This run uses the IHP SG13G2 PDK with a modified .lib file. The gates' delay, capacitance and power values were changed, so the results differ from those of the original IHP SG13G2. The other PDK files (.lef, .gds, wire RC) are unchanged.

## config.mk

```make
export PLATFORM = ihp-sg13g2
export DESIGN_NAME = conv_engine_buf
export DESIGN_NICKNAME = d
export VERILOG_FILES = /design/src/rtl/conv_pkg.sv /design/src/rtl/conv_addr_gen.sv /design/src/rtl/gbuffer.sv /design/src/rtl/conv_engine_buf.sv
export SDC_FILE = /design/constraint.sdc
export NUM_CORES = 1
export LEC_CHECK = 0
export BUFFER_PORTS_ARGS = -buffer_cell sg13g2_buf_2
export CAP_MARGIN = 20
export CORE_MARGIN = 24
export CORE_UTILIZATION = 45
export DETAILED_ROUTE_END_ITERATION = 8
export LIB_FILES = /design/modified/sg13g2_stdcell_typ_1p20V_25C.lib
export SLEW_MARGIN = 40
export SYNTH_ARGS = -nofsm -noshare
export SYNTH_HDL_FRONTEND = slang
export SYNTH_SLANG_ARGS = --single-unit
```

## constraint.sdc

```tcl
create_clock -name clk -period 5.75 [get_ports clk]
set_input_delay 0.2875 -clock clk [delete_from_list [all_inputs] [get_ports clk]]
set_output_delay 0.2875 -clock clk [all_outputs]
set_load 0.01 [all_outputs]
```

## src/rtl/conv_pkg.sv

```systemverilog
// Shared encodings and size helpers for the buffered convolution engine.
package conv_pkg;

  typedef enum logic [1:0] {
    SEL_INPUT   = 2'd0,
    SEL_WEIGHTS = 2'd1,
    SEL_RESULT  = 2'd2,
    SEL_NONE    = 2'd3
  } host_sel_e;

  typedef enum logic [2:0] {
    ST_IDLE,
    ST_FETCH,
    ST_DRAIN,
    ST_WRITE,
    ST_DONE
  } conv_state_e;

  function automatic int out_size(int i_size, int k_size, int stride);
    return (i_size - k_size) / stride + 1;
  endfunction

  function automatic int tap_count(int i_channels, int k_size);
    return i_channels * k_size * k_size;
  endfunction

  function automatic int out_count(int k_channels, int o);
    return k_channels * o * o;
  endfunction

  // Counter width that never collapses to zero bits.
  function automatic int cnt_w(int n);
    return (n <= 1) ? 1 : $clog2(n);
  endfunction

  function automatic int acc_w(int i_bit_width, int n);
    return 2 * i_bit_width + $clog2(n);
  endfunction

  function automatic longint sat_max(int rw);
    return (longint'(1) <<< (rw - 1)) - 1;
  endfunction

  function automatic longint sat_min(int rw);
    return -(longint'(1) <<< (rw - 1));
  endfunction

endpackage

```

## src/rtl/conv_addr_gen.sv

```systemverilog
// Nested tap/output counters for the convolution walk; emits the three buffer addresses.
module conv_addr_gen
  import conv_pkg::*;
#(
  parameter int I_SIZE     = 5,
  parameter int I_CHANNELS = 1,
  parameter int K_CHANNELS = 3,
  parameter int K_SIZE     = 3,
  parameter int STRIDE     = 1,
  parameter int ADDR_WIDTH = 16
) (
  input  logic                  clk,
  input  logic                  rstn,
  input  logic                  clr,
  input  logic                  tap_adv,
  input  logic                  out_adv,
  output logic [ADDR_WIDTH-1:0] in_addr,
  output logic [ADDR_WIDTH-1:0] wt_addr,
  output logic [ADDR_WIDTH-1:0] res_addr,
  output logic                  last_tap,
  output logic                  last_output
);

  localparam int O   = out_size(I_SIZE, K_SIZE, STRIDE);
  localparam int N   = tap_count(I_CHANNELS, K_SIZE);
  localparam int CW  = cnt_w(I_CHANNELS);
  localparam int KW  = cnt_w(K_SIZE);
  localparam int KCW = cnt_w(K_CHANNELS);
  localparam int OW  = cnt_w(O);

  logic [CW-1:0]  c;
  logic [KW-1:0]  kr, kc;
  logic [KCW-1:0] k;
  logic [OW-1:0]  orow, ocol;

  logic last_c, last_kr, last_kc, last_k, last_orow, last_ocol;

  assign last_c    = (c    == CW'(I_CHANNELS - 1));
  assign last_kr   = (kr   == KW'(K_SIZE - 1));
  assign last_kc   = (kc   == KW'(K_SIZE - 1));
  assign last_k    = (k    == KCW'(K_CHANNELS - 1));
  assign last_orow = (orow == OW'(O - 1));
  assign last_ocol = (ocol == OW'(O - 1));

  assign last_tap    = last_c & last_kr & last_kc;
  assign last_output = last_k & last_orow & last_ocol;

  // Tap counters wrap by themselves after the last tap, so each output starts at tap 0.
  always_ff @(posedge clk or negedge rstn) begin
    if (!rstn) begin
      c <= '0; kr <= '0; kc <= '0;
      k <= '0; orow <= '0; ocol <= '0;
    end else if (clr) begin
      c <= '0; kr <= '0; kc <= '0;
      k <= '0; orow <= '0; ocol <= '0;
    end else begin
      if (tap_adv) begin
        kc <= last_kc ? '0 : kc + 1'b1;
        if (last_kc) begin
          kr <= last_kr ? '0 : kr + 1'b1;
          if (last_kr) c <= last_c ? '0 : c + 1'b1;
        end
      end
      if (out_adv) begin
        ocol <= last_ocol ? '0 : ocol + 1'b1;
        if (last_ocol) begin
          orow <= last_orow ? '0 : orow + 1'b1;
          if (last_orow) k <= last_k ? '0 : k + 1'b1;
        end
      end
    end
  end

  int in_row, in_col;

  always_comb begin
    in_row   = int'(orow) * STRIDE + int'(kr);
    in_col   = int'(ocol) * STRIDE + int'(kc);
    in_addr  = ADDR_WIDTH'(int'(c) * I_SIZE * I_SIZE + in_row * I_SIZE + in_col);
    wt_addr  = ADDR_WIDTH'(int'(k) * N + int'(c) * K_SIZE * K_SIZE + int'(kr) * K_SIZE + int'(kc));
    res_addr = ADDR_WIDTH'(int'(k) * O * O + int'(orow) * O + int'(ocol));
  end

endmodule

```

## src/rtl/gbuffer.sv

```systemverilog
// Single-port buffer: registered read every cycle (1-cycle latency), synchronous write.
module gbuffer
  import conv_pkg::*;
#(
  parameter int DATA_WIDTH = 8,
  parameter int ADDR_WIDTH = 16,
  parameter int DEPTH      = 16
) (
  input  logic                  clk,
  input  logic                  we,
  input  logic [ADDR_WIDTH-1:0] addr,
  input  logic [DATA_WIDTH-1:0] wdata,
  output logic [DATA_WIDTH-1:0] rdata
);

  localparam int AIW = cnt_w(DEPTH);

  logic [DATA_WIDTH-1:0] mem [DEPTH];
  logic                  in_range;

  assign in_range = ({1'b0, addr} < (ADDR_WIDTH+1)'(DEPTH));

  always_ff @(posedge clk) begin
    if (in_range) begin
      rdata <= mem[addr[AIW-1:0]];
      if (we) mem[addr[AIW-1:0]] <= wdata;
    end
  end

endmodule

```

## src/rtl/conv_engine_buf.sv

```systemverilog
// Multi-channel, multi-kernel strided convolution over three host-loaded buffers.
// Define CONV_RELU_EN to clamp negative writeback values to zero.
module conv_engine_buf
  import conv_pkg::*;
#(
  parameter int I_BIT_WIDTH = 8,
  parameter int I_SIZE      = 5,
  parameter int I_CHANNELS  = 1,
  parameter int K_CHANNELS  = 3,
  parameter int K_SIZE      = 3,
  parameter int STRIDE      = 1,
  parameter int ADDR_WIDTH  = 16
) (
  input  logic                     clk,
  input  logic                     rstn,
  input  logic                     start,
  output logic                     busy,
  output logic                     done,
  input  logic [1:0]               host_sel,
  input  logic                     host_wen,
  input  logic                     host_ren,
  input  logic [ADDR_WIDTH-1:0]    host_addr,
  input  logic [I_BIT_WIDTH-1:0]   host_wdata,
  output logic [2*I_BIT_WIDTH-1:0] host_rdata,
  output logic                     host_rvalid
);

  localparam int RW       = 2 * I_BIT_WIDTH;
  localparam int O        = out_size(I_SIZE, K_SIZE, STRIDE);
  localparam int N        = tap_count(I_CHANNELS, K_SIZE);
  localparam int T        = out_count(K_CHANNELS, O);
  localparam int ACC_W    = acc_w(I_BIT_WIDTH, N);
  localparam int IN_SPAN  = I_CHANNELS * I_SIZE * I_SIZE;
  localparam int WT_SPAN  = K_CHANNELS * N;
  localparam int RES_SPAN = T;

  localparam logic signed [ACC_W-1:0] ACC_MAX = ACC_W'(sat_max(RW));
  localparam logic signed [ACC_W-1:0] ACC_MIN = ACC_W'(sat_min(RW));

  if (I_SIZE < K_SIZE) begin : g_err_size
    $error("conv_engine_buf: I_SIZE must not be smaller than K_SIZE");
  end
  if (STRIDE < 1 || ((I_SIZE - K_SIZE) % STRIDE) != 0) begin : g_err_stride
    $error("conv_engine_buf: STRIDE must be >= 1 and divide I_SIZE-K_SIZE");
  end
  if (longint'(IN_SPAN) > (longint'(1) <<< ADDR_WIDTH) ||
      longint'(WT_SPAN) > (longint'(1) <<< ADDR_WIDTH) ||
      longint'(RES_SPAN) > (longint'(1) <<< ADDR_WIDTH)) begin : g_err_span
    $error("conv_engine_buf: a buffer span exceeds the address space");
  end

  conv_state_e state;

  logic                    idle, host_ok, host_wr, host_rd;
  logic                    tap_vld;
  logic signed [ACC_W-1:0] acc;
  logic signed [RW-1:0]    prod;
  logic [RW-1:0]           sat, wb;

  logic [ADDR_WIDTH-1:0]  in_addr, wt_addr, res_addr;
  logic                   last_tap, last_output;
  logic [I_BIT_WIDTH-1:0] in_rdata, wt_rdata;
  logic [RW-1:0]          res_rdata;

  // Start wins over a same-cycle host access; nothing from the host is honoured while running.
  assign idle    = (state == ST_IDLE);
  assign host_ok = idle & ~start;
  assign host_wr = host_ok & host_wen;
  assign host_rd = host_ok & host_ren & ~host_wen & (host_sel == SEL_RESULT);

  conv_addr_gen #(
    .I_SIZE     (I_SIZE),
    .I_CHANNELS (I_CHANNELS),
    .K_CHANNELS (K_CHANNELS),
    .K_SIZE     (K_SIZE),
    .STRIDE     (STRIDE),
    .ADDR_WIDTH (ADDR_WIDTH)
  ) u_addr_gen (
    .clk         (clk),
    .rstn        (rstn),
    .clr         (idle & start),
    .tap_adv     (state == ST_FETCH),
    .out_adv     (state == ST_WRITE),
    .in_addr     (in_addr),
    .wt_addr     (wt_addr),
    .res_addr    (res_addr),
    .last_tap    (last_tap),
    .last_output (last_output)
  );

  gbuffer #(.DATA_WIDTH(I_BIT_WIDTH), .ADDR_WIDTH(ADDR_WIDTH), .DEPTH(IN_SPAN)) u_in_buf (
    .clk   (clk),
    .we    (host_wr & (host_sel == SEL_INPUT)),
    .addr  (idle ? host_addr : in_addr),
    .wdata (host_wdata),
    .rdata (in_rdata)
  );

  gbuffer #(.DATA_WIDTH(I_BIT_WIDTH), .ADDR_WIDTH(ADDR_WIDTH), .DEPTH(WT_SPAN)) u_wt_buf (
    .clk   (clk),
    .we    (host_wr & (host_sel == SEL_WEIGHTS)),
    .addr  (idle ? host_addr : wt_addr),
    .wdata (host_wdata),
    .rdata (wt_rdata)
  );

  gbuffer #(.DATA_WIDTH(RW), .ADDR_WIDTH(ADDR_WIDTH), .DEPTH(RES_SPAN)) u_res_buf (
    .clk   (clk),
    .we    (state == ST_WRITE),
    .addr  (idle ? host_addr : res_addr),
    .wdata (wb),
    .rdata (res_rdata)
  );

  assign prod       = RW'($signed(in_rdata)) * RW'($signed(wt_rdata));
  assign host_rdata = host_rvalid ? res_rdata : '0;

  always_comb begin
    sat = acc[RW-1:0];
    if (acc > ACC_MAX)      sat = ACC_MAX[RW-1:0];
    else if (acc < ACC_MIN) sat = ACC_MIN[RW-1:0];
`ifdef CONV_RELU_EN
    wb = sat[RW-1] ? '0 : sat;
`else
    wb = sat;
`endif
  end

  // Buffer data lags its address by one cycle, so tap_vld marks the cycle a product is ready.
  always_ff @(posedge clk or negedge rstn) begin
    if (!rstn) begin
      state       <= ST_IDLE;
      busy        <= 1'b0;
      done        <= 1'b0;
      tap_vld     <= 1'b0;
      acc         <= '0;
      host_rvalid <= 1'b0;
    end else begin
      done        <= 1'b0;
      host_rvalid <= host_rd;
      tap_vld     <= (state == ST_FETCH);
      if (tap_vld) acc <= acc + ACC_W'(prod);
      unique case (state)
        ST_IDLE: begin
          if (start) begin
            state <= ST_FETCH;
            busy  <= 1'b1;
            acc   <= '0;
          end
        end
        ST_FETCH: if (last_tap) state <= ST_DRAIN;
        ST_DRAIN: state <= ST_WRITE;
        ST_WRITE: begin
          acc <= '0;
          if (last_output) begin
            state <= ST_DONE;
            done  <= 1'b1;
          end else begin
            state <= ST_FETCH;
          end
        end
        ST_DONE: begin
          state <= ST_IDLE;
          busy  <= 1'b0;
        end
        default: state <= ST_IDLE;
      endcase
    end
  end

endmodule
```

## ihp-sg13g2_excerpts/config.mk

```make
# From ihp-sg13g2/config.mk (excerpt)
# A value set with ?= is a default, which the design's own settings replace.
export DONT_USE_CELLS += \
sg13g2_lgcp_1 \
sg13g2_sighold \
sg13g2_slgcp_1 \
sg13g2_dfrbp_2
export IO_PLACER_V ?= Metal2
export IO_PLACER_H ?= Metal3
export CORE_MARGIN ?= 17.5
export PLACE_DENSITY ?= 0.65
export MIN_ROUTING_LAYER    ?= Metal2
export MAX_ROUTING_LAYER    ?= Metal5
```

## ihp-sg13g2_excerpts/tech.lef

```lef
# From ihp-sg13g2/lef/sg13g2_tech.lef (excerpt)
LAYER Metal2
  TYPE ROUTING ;
  DIRECTION VERTICAL ;
  PITCH 0.48 ;
  WIDTH 0.20 ;
END Metal2
LAYER Metal3
  TYPE ROUTING ;
  DIRECTION HORIZONTAL ;
  PITCH 0.42 ;
  WIDTH 0.20 ;
END Metal3
LAYER Metal4
  TYPE ROUTING ;
  DIRECTION VERTICAL ;
  PITCH 0.48 ;
  WIDTH 0.20 ;
END Metal4
LAYER Metal5
  TYPE ROUTING ;
  DIRECTION HORIZONTAL ;
  PITCH 0.42 ;
  WIDTH 0.20 ;
END Metal5
# From ihp-sg13g2/lef/sg13g2_stdcell.lef (excerpt)
SITE CoreSite
  CLASS CORE ;
  SIZE 0.48 BY 3.78 ;
END CoreSite
```

## ihp-sg13g2_excerpts/setRC.tcl

```tcl
# From ihp-sg13g2/setRC.tcl (excerpt)
# kohm/um and pF/um, for estimates until the routed wires are extracted.
set_layer_rc -layer Metal2 -resistance 2.53519E-03 -capacitance 1.69121E-04
set_layer_rc -layer Metal3 -resistance 1.54329E-03 -capacitance 1.82832E-04
set_layer_rc -layer Metal4 -resistance 6.31424E-04 -capacitance 1.66454E-04
set_layer_rc -layer Metal5 -resistance 6.84051E-04 -capacitance 8.57431E-05
set_wire_rc -signal -resistance 2.07259E-03 -capacitance 1.73072E-04
set_wire_rc -clock -resistance 2.48603E-03 -capacitance 1.44812E-04
```

## ihp-sg13g2_excerpts/modified/cells.lib

```liberty
/* modified .lib (not the original values) */
/* Excerpt of the modified library that the flow read. Cells: for some kinds of gate, the type with
   the most instances after synthesis. Some cells of the worst setup path after layout are included.
   Some of that path's arcs have their delay table, with only the index points near the path's slews
   and loads. Where several tables fit an arc's edges, the slowest sets its delay; tables that set
   no delay on this path are left out. The other tables are samples, cut to their first index
   points. Other cells, attributes and tables are omitted. */
/* /design/modified/sg13g2_stdcell_typ_1p20V_25C.lib (modified) */
library (sg13g2_stdcell_typ_1p20V_25C) {
  delay_model : table_lookup;
  capacitive_load_unit (1,pf);
  leakage_power_unit : "1pW";
  time_unit : "1ns";
  voltage_unit : "1V";
  nom_voltage : 1.2;
  power_lut_template (POWER_7x7ds1) {
    variable_1 : input_transition_time;
    variable_2 : total_output_net_capacitance;
  }
  lu_table_template (TIMING_DELAY_7x7ds1) {
    variable_1 : input_net_transition;
    variable_2 : total_output_net_capacitance;
  }
  power_lut_template (passive_POWER_7x1ds1) {
    variable_1 : input_transition_time;
  }
  cell (sg13g2_a21oi_1) {
    area : 9.072;
    cell_leakage_power : 216.362;
    pin (Y) {
      direction : "output";
      function : "!((A1*A2)+B1)";
      max_capacitance : 0.3;
    }
    pin (A1) {
      direction : "input";
      capacitance : 0.00232072;
    }
    pin (A2) {
      direction : "input";
      capacitance : 0.00234811;
    }
    pin (B1) {
      direction : "input";
      capacitance : 0.00221628;
    }
  }
  cell (sg13g2_a21oi_2) {
    area : 14.5152;
    pin (Y) {
      direction : "output";
      function : "!((A1*A2)+B1)";
      max_capacitance : 0.6;
      timing () {
        related_pin : "A2";
        timing_sense : negative_unate;
        timing_type : combinational;
        cell_fall (TIMING_DELAY_7x7ds1) {
          index_1 ("0.174, 0.3294");
          index_2 ("0.001, 0.0468, 0.078");
          values ( \
            "0.12389, 0.296839, 0.393113", \
            "0.159145, 0.373044, 0.480486" \
          );
        }
      }
    }
    pin (A1) {
      direction : "input";
      capacitance : 0.00447604;
    }
    pin (A2) {
      direction : "input";
      capacitance : 0.00468182;
    }
    pin (B1) {
      direction : "input";
      capacitance : 0.00434288;
    }
  }
  cell (sg13g2_and2_1) {
    area : 9.072;
    cell_leakage_power : 130.73;
    pin (X) {
      direction : "output";
      function : "(A*B)";
      max_capacitance : 0.3;
    }
    pin (A) {
      direction : "input";
      capacitance : 0.00244086;
    }
    pin (B) {
      direction : "input";
      capacitance : 0.00243468;
    }
  }
  cell (sg13g2_and3_1) {
    area : 12.7008;
    pin (X) {
      direction : "output";
      function : "(A*B*C)";
      max_capacitance : 0.3;
      timing () {
        related_pin : "A";
        timing_sense : positive_unate;
        timing_type : combinational;
        cell_rise (TIMING_DELAY_7x7ds1) {
          index_1 ("0.0966, 0.174, 0.3294");
          index_2 ("0.001, 0.0234");
          values ( \
            "0.228796, 0.371898", \
            "0.272316, 0.418304", \
            "0.335494, 0.485835" \
          );
        }
      }
    }
    pin (A) {
      direction : "input";
      capacitance : 0.00243429;
    }
    pin (B) {
      direction : "input";
      capacitance : 0.00241383;
    }
    pin (C) {
      direction : "input";
      capacitance : 0.00242158;
    }
  }
  cell (sg13g2_buf_1) {
    area : 7.2576;
    cell_leakage_power : 122.452;
    pin (X) {
      direction : "output";
      function : "A";
      max_capacitance : 0.3;
      timing () {
        related_pin : "A";
        timing_sense : positive_unate;
        timing_type : combinational;
        cell_rise (TIMING_DELAY_7x7ds1) {
          index_1 ("0.174, 0.3294");
          index_2 ("0.001, 0.0234, 0.039, 0.0648");
          values ( \
            "0.106902, 0.175902, 0.220773, 0.294867", \
            "0.136895, 0.208785, 0.253572, 0.327331" \
          );
        }
      }
      internal_power () {
        related_pin : "A";
        rise_power (POWER_7x7ds1) {
          index_1 ("0.0186, 0.0966, 0.174");
          index_2 ("0.001, 0.0234");
          values ( \
            "0.00445725, 0.00477705", \
            "0.00424558, 0.00450771", \
            "0.00427521, 0.0044675" \
          );
        }
      }
    }
    pin (A) {
      direction : "input";
      capacitance : 0.00239919;
    }
  }
  cell (sg13g2_dfrbpq_1) {
    area : 48.9888;
    cell_leakage_power : 602.409;
    pin (Q) {
      direction : "output";
      function : "IQ";
      max_capacitance : 0.3;
      timing () {
        related_pin : "CLK";
        timing_sense : non_unate;
        timing_type : rising_edge;
        cell_rise (TIMING_DELAY_7x7ds1) {
          index_1 ("0.0186, 0.0966");
          index_2 ("0.0234, 0.039");
          values ( \
            "0.369999, 0.442336", \
            "0.433702, 0.506234" \
          );
        }
      }
    }
    pin (CLK) {
      direction : "input";
      capacitance : 0.00221574;
      internal_power () {
        rise_power (passive_POWER_7x1ds1) {
          index_1 ("0.0186, 0.0966");
          values ( \
            "0.00706995, 0.00682272" \
          );
        }
      }
    }
    pin (D) {
      direction : "input";
      capacitance : 0.0011357;
    }
    pin (RESET_B) {
      direction : "input";
      capacitance : 0.00406933;
    }
    ff (IQ,IQN) {
      clear : "RESET_B'";
      clocked_on : "CLK";
      next_state : "D";
    }
  }
  cell (sg13g2_inv_1) {
    area : 5.4432;
    cell_leakage_power : 114.666;
    pin (Y) {
      direction : "output";
      function : "!(A)";
      max_capacitance : 0.3;
      timing () {
        related_pin : "A";
        timing_sense : negative_unate;
        timing_type : combinational;
        cell_rise (TIMING_DELAY_7x7ds1) {
          index_1 ("0.0186, 0.0966");
          index_2 ("0.001, 0.0234, 0.039");
          values ( \
            "0.0255002, 0.105272, 0.15889", \
            "0.0493934, 0.15795, 0.213704" \
          );
        }
      }
    }
    pin (A) {
      direction : "input";
      capacitance : 0.00220794;
    }
  }
  cell (sg13g2_mux2_1) {
    area : 18.144;
    cell_leakage_power : 403.996;
    pin (X) {
      direction : "output";
      function : "(!S*A0)+(S*A1)";
      max_capacitance : 0.3;
      timing () {
        related_pin : "S";
        timing_sense : negative_unate;
        timing_type : combinational;
        when : "(A0 * !A1)";
        cell_rise (TIMING_DELAY_7x7ds1) {
          index_1 ("0.0966, 0.174");
          index_2 ("0.001, 0.0234");
          values ( \
            "0.287306, 0.421143", \
            "0.327276, 0.461063" \
          );
        }
      }
      internal_power () {
        related_pin : "S";
        rise_power (POWER_7x7ds1) {
          index_1 ("0.0186, 0.0966");
          index_2 ("0.001, 0.0234");
          values ( \
            "0.00726142, 0.0075659", \
            "0.00718834, 0.00747738" \
          );
        }
      }
    }
    pin (A0) {
      direction : "input";
      capacitance : 0.00280836;
    }
    pin (A1) {
      direction : "input";
      capacitance : 0.00291346;
    }
    pin (S) {
      direction : "input";
      capacitance : 0.00510081;
    }
  }
  cell (sg13g2_nand2_1) {
    area : 7.2576;
    cell_leakage_power : 100.745;
    pin (Y) {
      direction : "output";
      function : "!(A*B)";
      max_capacitance : 0.3;
      timing () {
        related_pin : "B";
        timing_sense : negative_unate;
        timing_type : combinational;
        cell_fall (TIMING_DELAY_7x7ds1) {
          index_1 ("0.0966, 0.174, 0.3294");
          index_2 ("0.001, 0.0234");
          values ( \
            "0.0811844, 0.224482", \
            "0.100601, 0.267048", \
            "0.125573, 0.336717" \
          );
        }
      }
    }
    pin (A) {
      direction : "input";
      capacitance : 0.00210673;
    }
    pin (B) {
      direction : "input";
      capacitance : 0.00217403;
    }
  }
  cell (sg13g2_nor2_1) {
    area : 7.2576;
    cell_leakage_power : 100.337;
    pin (Y) {
      direction : "output";
      function : "!(A+B)";
      max_capacitance : 0.3;
      timing () {
        related_pin : "A";
        timing_sense : negative_unate;
        timing_type : combinational;
        cell_rise (TIMING_DELAY_7x7ds1) {
          index_1 ("0.0186, 0.0966, 0.174");
          index_2 ("0.001, 0.0234");
          values ( \
            "0.0608245, 0.25073", \
            "0.0951354, 0.295858", \
            "0.113779, 0.335234" \
          );
        }
      }
    }
    pin (A) {
      direction : "input";
      capacitance : 0.00237173;
    }
    pin (B) {
      direction : "input";
      capacitance : 0.00227687;
    }
  }
  cell (sg13g2_o21ai_1) {
    area : 9.072;
    cell_leakage_power : 197.558;
    pin (Y) {
      direction : "output";
      function : "!((A1+A2)*B1)";
      max_capacitance : 0.3;
      timing () {
        related_pin : "A2";
        timing_sense : negative_unate;
        timing_type : combinational;
        cell_fall (TIMING_DELAY_7x7ds1) {
          index_1 ("0.0966, 0.174");
          index_2 ("0.001, 0.0234");
          values ( \
            "0.0919714, 0.248049", \
            "0.110649, 0.290548" \
          );
        }
      }
    }
    pin (A1) {
      direction : "input";
      capacitance : 0.00330412;
    }
    pin (A2) {
      direction : "input";
      capacitance : 0.00327379;
    }
    pin (B1) {
      direction : "input";
      capacitance : 0.00314544;
    }
  }
  cell (sg13g2_or2_1) {
    area : 9.072;
    cell_leakage_power : 130.98;
    pin (X) {
      direction : "output";
      function : "(A+B)";
      max_capacitance : 0.3;
      timing () {
        related_pin : "A";
        timing_sense : positive_unate;
        timing_type : combinational;
        cell_rise (TIMING_DELAY_7x7ds1) {
          index_1 ("0.0186, 0.0966");
          index_2 ("0.001, 0.0234, 0.039");
          values ( \
            "0.0890594, 0.193299, 0.261923", \
            "0.147778, 0.252844, 0.321552" \
          );
        }
      }
    }
    pin (A) {
      direction : "input";
      capacitance : 0.002765;
    }
    pin (B) {
      direction : "input";
      capacitance : 0.00257277;
    }
  }
  cell (sg13g2_tiehi) {
    area : 7.2576;
    cell_leakage_power : 101.616;
    pin (L_HI) {
      direction : "output";
      function : "1";
    }
  }
  cell (sg13g2_xnor2_1) {
    area : 14.5152;
    cell_leakage_power : 329.156;
    pin (Y) {
      direction : "output";
      function : "!(A^B)";
      max_capacitance : 0.3;
    }
    pin (A) {
      direction : "input";
      capacitance : 0.004385;
    }
    pin (B) {
      direction : "input";
      capacitance : 0.00396888;
    }
  }
  cell (sg13g2_xor2_1) {
    area : 14.5152;
    pin (X) {
      direction : "output";
      function : "(A^B)";
      max_capacitance : 0.3;
      timing () {
        related_pin : "B";
        timing_sense : positive_unate;
        timing_type : combinational;
        when : "!A";
        cell_fall (TIMING_DELAY_7x7ds1) {
          index_1 ("0.0186, 0.0966, 0.174, 0.3294");
          index_2 ("0.001, 0.0234");
          values ( \
            "0.161929, 0.283752", \
            "0.224356, 0.349068", \
            "0.266866, 0.394716", \
            "0.327134, 0.461224" \
          );
        }
      }
    }
    pin (A) {
      direction : "input";
      capacitance : 0.00448131;
    }
    pin (B) {
      direction : "input";
      capacitance : 0.00400578;
    }
  }
}
```

# results with the modified .lib
Word level (Yosys, flattened, before mapping)
Memories as Yosys holds them, arrays and structs flattened. A register that Yosys moved wholly into a read port is not among the register bits.
Index checks and enable logic that the tools add are counted.
W data, S select, Z words.
{"block": "word_totals", "regBits": 38, "mem_bits_rw": 848, "inputBits": 31, "output_inout_bits": 19, "elab_cells": 140, "n_memories": 3}
{"block": "op_classes", "n_addsub": 16, "n_mul": 11, "order_cmp": 5, "n_eq_ne": 13, "mux": 50, "bitwise_logic": 15, "reduce_logical": 15}
{"memory": "u_res_buf.mem", "words": 27, "word_bits": 16, "rd": 1, "rd_clocked_by_memory_dff": 1, "wr": 1, "line_no": "gbuffer.sv:18", "rtl": "logic [DATA_WIDTH-1:0] mem [DEPTH];"}
{"memory": "u_wt_buf.mem", "words": 27, "word_bits": 8, "rd": 1, "rd_clocked_by_memory_dff": 1, "wr": 1, "line_no": "gbuffer.sv:18"}
{"memory": "u_in_buf.mem", "words": 25, "word_bits": 8, "rd": 1, "rd_clocked_by_memory_dff": 1, "wr": 1, "line_no": "gbuffer.sv:18"}
{"cell": "$mux W16", "count": 6}
{"cell": "$add A16 B16 Y16", "count": 5}
{"cell": "$mul A32 B3 Y16 const B", "count": 2}
{"cell": "$mul A32 B4 Y16 const B", "count": 2}
{"cell": "$lt A16 B5 Y1 const B", "count": 3}
{"cell": "$mux W20", "count": 2}
{"cell": "$pmux W20 S2", "count": 1}
{"cell": "$mux W2", "count": 19}
{"cell": "$add A16 B3 Y16", "count": 2}
{"cell": "$add A20 B16 Y20", "count": 1}
{"cell": "$gt A20 B16 Y1 const B", "count": 1}
{"cell": "$lt A20 B16 Y1 const B", "count": 1}
{"cell": "$mux W1", "count": 17}
{"cell": "$mul A8 B8 Y16", "count": 1}
{"cell": "$reduce_bool A2 Y1", "count": 7}
{"cell": "$and A1 B1 Y1", "count": 12}
{"cell": "$eq A2 B2 Y1 const B", "count": 6}
{"cell": "$mul A2 B2 Y4 const B", "count": 3}
{"cell": "$pmux W3 S4", "count": 1}
{"cell": "$add A2 B1 Y2 const B", "count": 5}
{"cell": "$mux W3", "count": 3}
{"cell": "$reduce_and A2 Y1", "count": 4}
{"cell": "$add A2 B2 Y3", "count": 2}
{"cell": "$eq A3 B2 Y1 const B", "count": 2}
{"cell": "13 further kinds", "count": 17}

Longest topological paths before layout
{"block": "depth", "word_depth": 9, "depth_mapped": 26, "depth_no_buf": 17}

By module
Synthesis repeated with hierarchy kept, for this count alone.
{"block": "hier_totals", "hier_cells": 4235, "area_unflattened_um2": 89614.2}
{"mod": "gbuffer (u_res_buf)", "instances": 1, "cells_each": 1472, "area_per_inst_um2": 38282.0, "seq_area_each_um2": 21947.0}
{"mod": "gbuffer (u_wt_buf)", "instances": 1, "cells_each": 691, "area_per_inst_um2": 18957.8, "seq_area_each_um2": 10973.5}
{"mod": "gbuffer (u_in_buf)", "instances": 1, "cells_each": 682, "area_per_inst_um2": 17782.4, "seq_area_each_um2": 10189.7}
{"mod": "conv_engine_buf", "instances": 1, "cells_each": 1130, "area_per_inst_um2": 11761.7, "seq_area_each_um2": 1322.7}
{"mod": "conv_addr_gen", "instances": 1, "cells_each": 260, "area_per_inst_um2": 2830.3, "seq_area_each_um2": 489.9}

Worst setup path before layout
OpenSTA, ideal clock, no wires.
{"block": "synth_timing", "path_kind": "reg-to-reg", "startpoint": "register u_in_buf.rdata[4] (read register of u_in_buf.mem)", "endpoint": "register acc[18]", "setup_time_ps": 226, "arrival_time_ps": 4426, "required_time_ps": 5524, "setup_slack_ps": 1098, "path_stages_with_launch": 21, "path_buffers": 3, "synth_period_minus_slack_ps": 4652, "path_cell_list": "dfrbpq_1 > buf_16 > nand2_2 > xnor2_1 > xnor2_1 > xor2_1 > xor2_1 > xnor2_1 > xnor2_1 > nor2b_1 > a221oi_1 > buf_4 > or4_1 > a21o_1 > and3_1 > buf_4 > o21ai_1 > o21ai_1 > a21oi_2 > mux2_1 > o21ai_1"}
{"block": "synth_via", "elab_chain_cells": 5}
{"element": "start, declared", "line_no": "gbuffer.sv:13", "rtl": "output logic [DATA_WIDTH-1:0] rdata"}
{"element": "$mul A8 B8 Y16 *", "line_no": "conv_engine_buf.sv:115", "rtl": "assign prod = RW'($signed(in_rdata)) * RW'($signed(wt_rdata));"}
{"element": "$add A20 B16 Y20 *", "line_no": "conv_engine_buf.sv:142", "rtl": "if (tap_vld) acc <= acc + ACC_W'(prod);"}
{"element": "$mux W20 *", "line_no": "conv_engine_buf.sv:142"}
{"element": "$mux W20", "line_no": "conv_engine_buf.sv:145", "rtl": "if (start) begin"}
{"element": "$pmux W20 S2 *", "line_no": "conv_engine_buf.sv:143", "rtl": "unique case (state)"}
{"element": "end signal, assigned", "line_no": "conv_engine_buf.sv:142"}
{"element": "end, declared", "line_no": "conv_engine_buf.sv:56", "rtl": "logic signed [ACC_W-1:0] acc;"}
Mark *: on every way between the ends. The rest lies on a longest branch, timed or not.
A chain may end at the register's enable or synchronous reset.

Worst setup path after layout
Ends and elaborated chain as after synthesis.

Cells and area after synthesis, for the excerpt's cell types
{"cell": "dfrbpq_1", "count": 917, "total_area_um2": 44922.7}
{"cell": "mux2_1", "count": 721, "total_area_um2": 13081.8}
{"cell": "buf_1", "count": 551, "total_area_um2": 3998.9}
{"cell": "nand2_1", "count": 478, "total_area_um2": 3469.1}
{"cell": "o21ai_1", "count": 402, "total_area_um2": 3646.9}
{"cell": "nor2_1", "count": 196, "total_area_um2": 1422.5}
{"cell": "a21oi_1", "count": 184, "total_area_um2": 1669.2}
{"cell": "xnor2_1", "count": 141, "total_area_um2": 2046.6}
{"cell": "and2_1", "count": 74, "total_area_um2": 671.3}
{"cell": "inv_1", "count": 51, "total_area_um2": 277.6}
{"cell": "xor2_1", "count": 37, "total_area_um2": 537.1}
{"cell": "or2_1", "count": 24, "total_area_um2": 217.7}
{"cell": "and3_1", "count": 10, "total_area_um2": 127.0}
{"cell": "a21oi_2", "count": 2, "total_area_um2": 29.0}
{"cell": "tiehi", "count": 1, "total_area_um2": 7.3}
{"cell": "types not in the excerpt (20)", "count": 626, "total_area_um2": 12762.8}
{"cell": "all cells", "count": 4415, "total_area_um2": 88887.8}

Worst setup path after layout, arc by arc
Loads are pin plus wire capacitance. Wire resistance can move a delay away from a plain table lookup.
{"block": "layout_path_start", "path_kind": "reg-to-reg", "launch_clk_at_ns": 0.4067}
{"cell": "dfrbpq_1", "arc": "CLK->Q", "edge_in_out": "rise->rise", "input_wire_delay_ns": 0.0000, "input_transition_ns": 0.0233, "fanout": 6, "load_pF": 0.0243, "cell_delay_ns": 0.3780}
{"cell": "buf_1", "arc": "A->X", "edge_in_out": "rise->rise", "input_wire_delay_ns": 0.0001, "input_transition_ns": 0.1748, "fanout": 7, "load_pF": 0.0282, "cell_delay_ns": 0.1894}
{"cell": "nand2_1", "arc": "B->Y", "edge_in_out": "rise->fall", "input_wire_delay_ns": 0.0008, "input_transition_ns": 0.1251, "fanout": 1, "load_pF": 0.0055, "cell_delay_ns": 0.1186}
{"cell": "xor2_1", "arc": "B->X", "edge_in_out": "fall->fall", "input_wire_delay_ns": 0.0000, "input_transition_ns": 0.1038, "fanout": 1, "load_pF": 0.0051, "cell_delay_ns": 0.2512}
{"cell": "xnor2_1", "arc": "A->Y", "edge_in_out": "fall->rise", "input_wire_delay_ns": 0.0000, "input_transition_ns": 0.1257, "fanout": 3, "load_pF": 0.0149, "cell_delay_ns": 0.3511}
{"cell": "xor2_1", "arc": "A->X", "edge_in_out": "rise->rise", "input_wire_delay_ns": 0.0001, "input_transition_ns": 0.3243, "fanout": 1, "load_pF": 0.0055, "cell_delay_ns": 0.3914}
{"cell": "xnor2_1", "arc": "B->Y", "edge_in_out": "rise->rise", "input_wire_delay_ns": 0.0000, "input_transition_ns": 0.2067, "fanout": 2, "load_pF": 0.0092, "cell_delay_ns": 0.3167}
{"cell": "xor2_1", "arc": "A->X", "edge_in_out": "rise->rise", "input_wire_delay_ns": 0.0001, "input_transition_ns": 0.2644, "fanout": 2, "load_pF": 0.0112, "cell_delay_ns": 0.4306}
{"cell": "xnor2_1", "arc": "A->Y", "edge_in_out": "rise->rise", "input_wire_delay_ns": 0.0001, "input_transition_ns": 0.2862, "fanout": 1, "load_pF": 0.0076, "cell_delay_ns": 0.3364}
{"cell": "xnor2_1", "arc": "A->Y", "edge_in_out": "rise->rise", "input_wire_delay_ns": 0.0001, "input_transition_ns": 0.2369, "fanout": 2, "load_pF": 0.0118, "cell_delay_ns": 0.3693}
{"cell": "xnor2_1", "arc": "A->Y", "edge_in_out": "rise->fall", "input_wire_delay_ns": 0.0002, "input_transition_ns": 0.2836, "fanout": 2, "load_pF": 0.0089, "cell_delay_ns": 0.3242}
{"cell": "a221oi_1", "arc": "A2->Y", "edge_in_out": "fall->rise", "input_wire_delay_ns": 0.0001, "input_transition_ns": 0.1925, "fanout": 1, "load_pF": 0.0078, "cell_delay_ns": 0.3366}
{"cell": "and3_1", "arc": "A->X", "edge_in_out": "rise->rise", "input_wire_delay_ns": 0.0001, "input_transition_ns": 0.2439, "fanout": 4, "load_pF": 0.0162, "cell_delay_ns": 0.4008}
{"cell": "o21ai_1", "arc": "A2->Y", "edge_in_out": "rise->fall", "input_wire_delay_ns": 0.0002, "input_transition_ns": 0.1597, "fanout": 3, "load_pF": 0.0106, "cell_delay_ns": 0.1825}
{"cell": "o21ai_1", "arc": "A2->Y", "edge_in_out": "fall->rise", "input_wire_delay_ns": 0.0001, "input_transition_ns": 0.1252, "fanout": 2, "load_pF": 0.0107, "cell_delay_ns": 0.2481}
{"cell": "a21oi_2", "arc": "A2->Y", "edge_in_out": "rise->fall", "input_wire_delay_ns": 0.0001, "input_transition_ns": 0.2148, "fanout": 2, "load_pF": 0.0080, "cell_delay_ns": 0.1612}
{"cell": "mux2_1", "arc": "S->X", "edge_in_out": "fall->rise", "input_wire_delay_ns": 0.0001, "input_transition_ns": 0.1061, "fanout": 1, "load_pF": 0.0039, "cell_delay_ns": 0.3095}
{"cell": "o21ai_1", "arc": "B1->Y", "edge_in_out": "rise->fall", "input_wire_delay_ns": 0.0000, "input_transition_ns": 0.0709, "fanout": 1, "load_pF": 0.0013, "cell_delay_ns": 0.0676}
{"block": "layout_path_end", "arrival_time_ns": 5.5722, "required_time_ns": 5.8953, "setup_slack_ns": 0.3231}

# results with the modified .lib
==> flow_summary.ini <==
[floorplanning]
dieArea_mm2 = 0.2425
core_mm2 = 0.1947
num_io_pins = 50
dieWidth_um = 492.4
rows = 116
start_util = 0.4566
fp.dieH_um = 492.4
taps = 0

[run]
cap_violations = 0

[layout]
layout.nets = 5491
diodes = 0
layout-drive-gt1-share = 0.05007
nFillCells = 10250
finish.utilization = 0.5306
stdcell_area_mm2 = 0.1033
syn2layout_area_growth_pct = 16.21

[place]
place_hpwl_um = 131600
io_buffers = 49
dp_slack_ps = 56.74
place.gp.congestion = 0.5068
place_area_mm2 = 0.09493

[route]
wl_metal2_um = 90450
via_count = 34240
wl_metal4_um = 4197
dr_wl_metal3_um = 78770
drcViolationCount = 0
wl_um = 173500
wl_per_cell_um = 31.71
post_drt_via_cell_ratio = 6.257
first_pass_iters = 5
initialDrtViolationCount = 1660
drtAntennaViolNets = 0

[setup_path]
crit_required_ps = 5900
cp.arrival_ps = 5570
worstSetupPathType = reg2reg
startpoint_type = register
critPathMaxFanout = 7
reg2reg_depth = 17
end_kind = register

[yosys]
yosys.area_share.simple = 0.09861
yosysTopAreaCellShare = 0.5054
synth_compound_area_frac = 0.07175
ys_types = 35
syn-instance-count = 4415
synth_comb_area_leader = multiplexers
seq_area_frac_synth = 0.5054
synth_top_area_cell = dfrbpq_1
synth_area_leaders = dfrbpq_1, mux2_1, mux4_1, buf_1, o21ai_1
ys_seq_elements = 917
muxShareOfSynthArea = 0.2419
syn_area_per_cell_um2 = 20.13
yosys_warnings = 1
synthXorXnorAreaFrac = 0.02907
syn-cell-area_mm2 = 0.08889

[global_route]
first_global_vias = 35410
busiest_layer = Metal2
use_metal4 = 0.001346
grt_start_max_net_pins = 17
grt_use_metal2 = 0.2155
antenna_found_initial = 0
grtUsageTotal = 0.09055
grt_use_metal3 = 0.1512
grt_overflow = 0
grt_pass1_wl_um = 260000

[timing]
tightest_slew_ps = 1131
hold_viol_final = 0
max_freq_ghz = 0.1843
setup_viol = 0
drv_slew = 0
fin_ws_ps = 323.1
drv_fanout = 1
min_period_ps = 5427
timing.final.crit_share = 0.9438
slew_headroom = 0.5490
finClkSkew_ps = 38.32
whs_ps = 209.1

[run_status]
status = finished, violations left
failed_checks = max-fanout violations

[pwr]
p_leak_nw = 10580
vdd_drop_max_mv = 4.886
powerDensity_mw_per_mm2 = 218.6

[cts]
cts_root_buf = buf_16
tritoncts = built
cts_sinks = 917
clk_latency_ps = 440
cts_buffers = 164
clockBufferDepth = 4
htree_num_levels = 5
path_clk_slew_ps = 30

[hold_path]
min_path_type = in2async
through the flow:
stage | cells | setup TNS (ps) | total power, mW
floorplan | 5294 | 0 | 14.78
global placement | 5256 | 0 | 17.02
detailed placement | 5256 | 0 | 17.09
CTS | 5434 | 0 | 22.59
global route | 5472 | -12.48 | 23.58
finish | 5472 | 0 | 22.58
report_power, final:
part           internal (mW)  switching (mW)
registers               6.39           0.355
clock network           3.49            1.98
logic                   5.41            4.95
layout make-up:
type | count | area, µm² | area share
clock inverter | 1 | 10.89 | 0.0001054
clock buffer | 177 | 8029 | 0.07773
sequential | 917 | 44920 | 0.4349
inverter | 51 | 277.6 | 0.002687
timing repair buffer | 586 | 4425 | 0.04284
tie | 880 | 6387 | 0.06183
multi-input combinational | 2860 | 39240 | 0.3799
logic make-up (layout without fill, tap and decap cells):
kind of cell	Yosys count	after routing
compound gates	672	672
xor+xnor	178	178
buf+inv	637	815
flops	917	917
mux	942	942
other cells	1	880
simple gates	1068	1068
Yosys cell counts (all sizes together):
| cell type | count |
|---|---|
| xnor2 | 141 |
| nor3 | 46 |
| mux4 | 221 |
| mux2 | 721 |
| and4 | 5 |
| or3 | 12 |
| and3 | 11 |
| nor4 | 15 |
| and2 | 74 |
| nand4 | 30 |
| nor2b | 37 |
| xor2 | 37 |
| nand2b | 40 |
| nor2 | 196 |
| inv | 51 |
| dfrbpq | 917 |
| a221oi | 21 |
| a21oi | 186 |
| a22oi | 39 |
| nand2 | 481 |
| nand3 | 73 |
| or4 | 8 |
| a21o | 24 |
| tiehi | 1 |
| buf | 586 |
| nand3b | 16 |
| or2 | 24 |
| o21ai | 402 |
critical path: stages (launching register included):
cell and delay [ps]:
dfrbpq_1 380, buf_1 190, nand2_1 120, xor2_1 250, xnor2_1 350, xor2_1 390, xnor2_1 320, xor2_1 430
xnor2_1 340, xnor2_1 370, xnor2_1 320, a221oi_1 340, and3_1 400, o21ai_1 180, o21ai_1 250, a21oi_2 160
mux2_1 310, o21ai_1 70
cell usage in the layout, fill, tap and decap left out:
cell type / n
or4_1: 8
and4_1: 5
a22oi_1: 39
mux4_1: 221
a221oi_1: 21
and3_1: 10
and3_2: 1
inv_4: 1
a21oi_2: 3
dfrbpq_1: 917
buf_1: 500
nand3b_1: 16
and2_2: 2
nor2_1: 196
nor2b_1: 37
buf_16: 177
a21o_1: 24
nand2b_1: 40
mux2_1: 721
nand2_2: 4
o21ai_1: 402
inv_1: 51
a21oi_1: 183
nor3_1: 46
xor2_1: 37
buf_2: 83
or3_1: 12
buf_4: 3
nor4_1: 15
xnor2_1: 141
nand2_1: 477
or2_1: 24
nand4_1: 30
nand3_1: 73
tiehi: 880
and2_1: 72
sequential cells by signal (all words and copies together) (netlist names), 3 cells and up:
register / cells
u_res_buf.rdata: 16
u_res_buf.mem: 432
u_wt_buf.mem: 216
u_wt_buf.rdata: 8
state: 3
u_in_buf.mem: 200
acc: 20
u_in_buf.rdata: 8
layer usage:
metal	vias to the layer above	part of all wire
Metal2	16010	0.52
Metal5	-	0.00069
Metal3	681	0.45
Metal4	24	0.024
Metal1	17530	-
worst paths after layout:
| path | start | endpoint | slack [ps] |
|---|---|---|---|
| worst max-delay path | u_in_buf.rdata[4] | acc[18] | 320 |
| worst min-delay path | rstn | acc[17] | 210 |
| worst max register to register | u_in_buf.rdata[4] | acc[18] | 320 |
| worst min register to register | u_res_buf.mem[24][0] | u_res_buf.mem[24][0] | 460 |
| max in group asynchronous | rstn | u_addr_gen.kr[1] | 4750 |
| min in group clk | start | busy | 220 |
what timing repair did:
item,CTS,global route
gates resized for setup,0,4
setup endpoints to repair,0,8
hold buffers,0,0
setup buffers,0,38
endpoints found under the hold margin,0,0
Note: power is estimated with default switching activity, not from simulation.
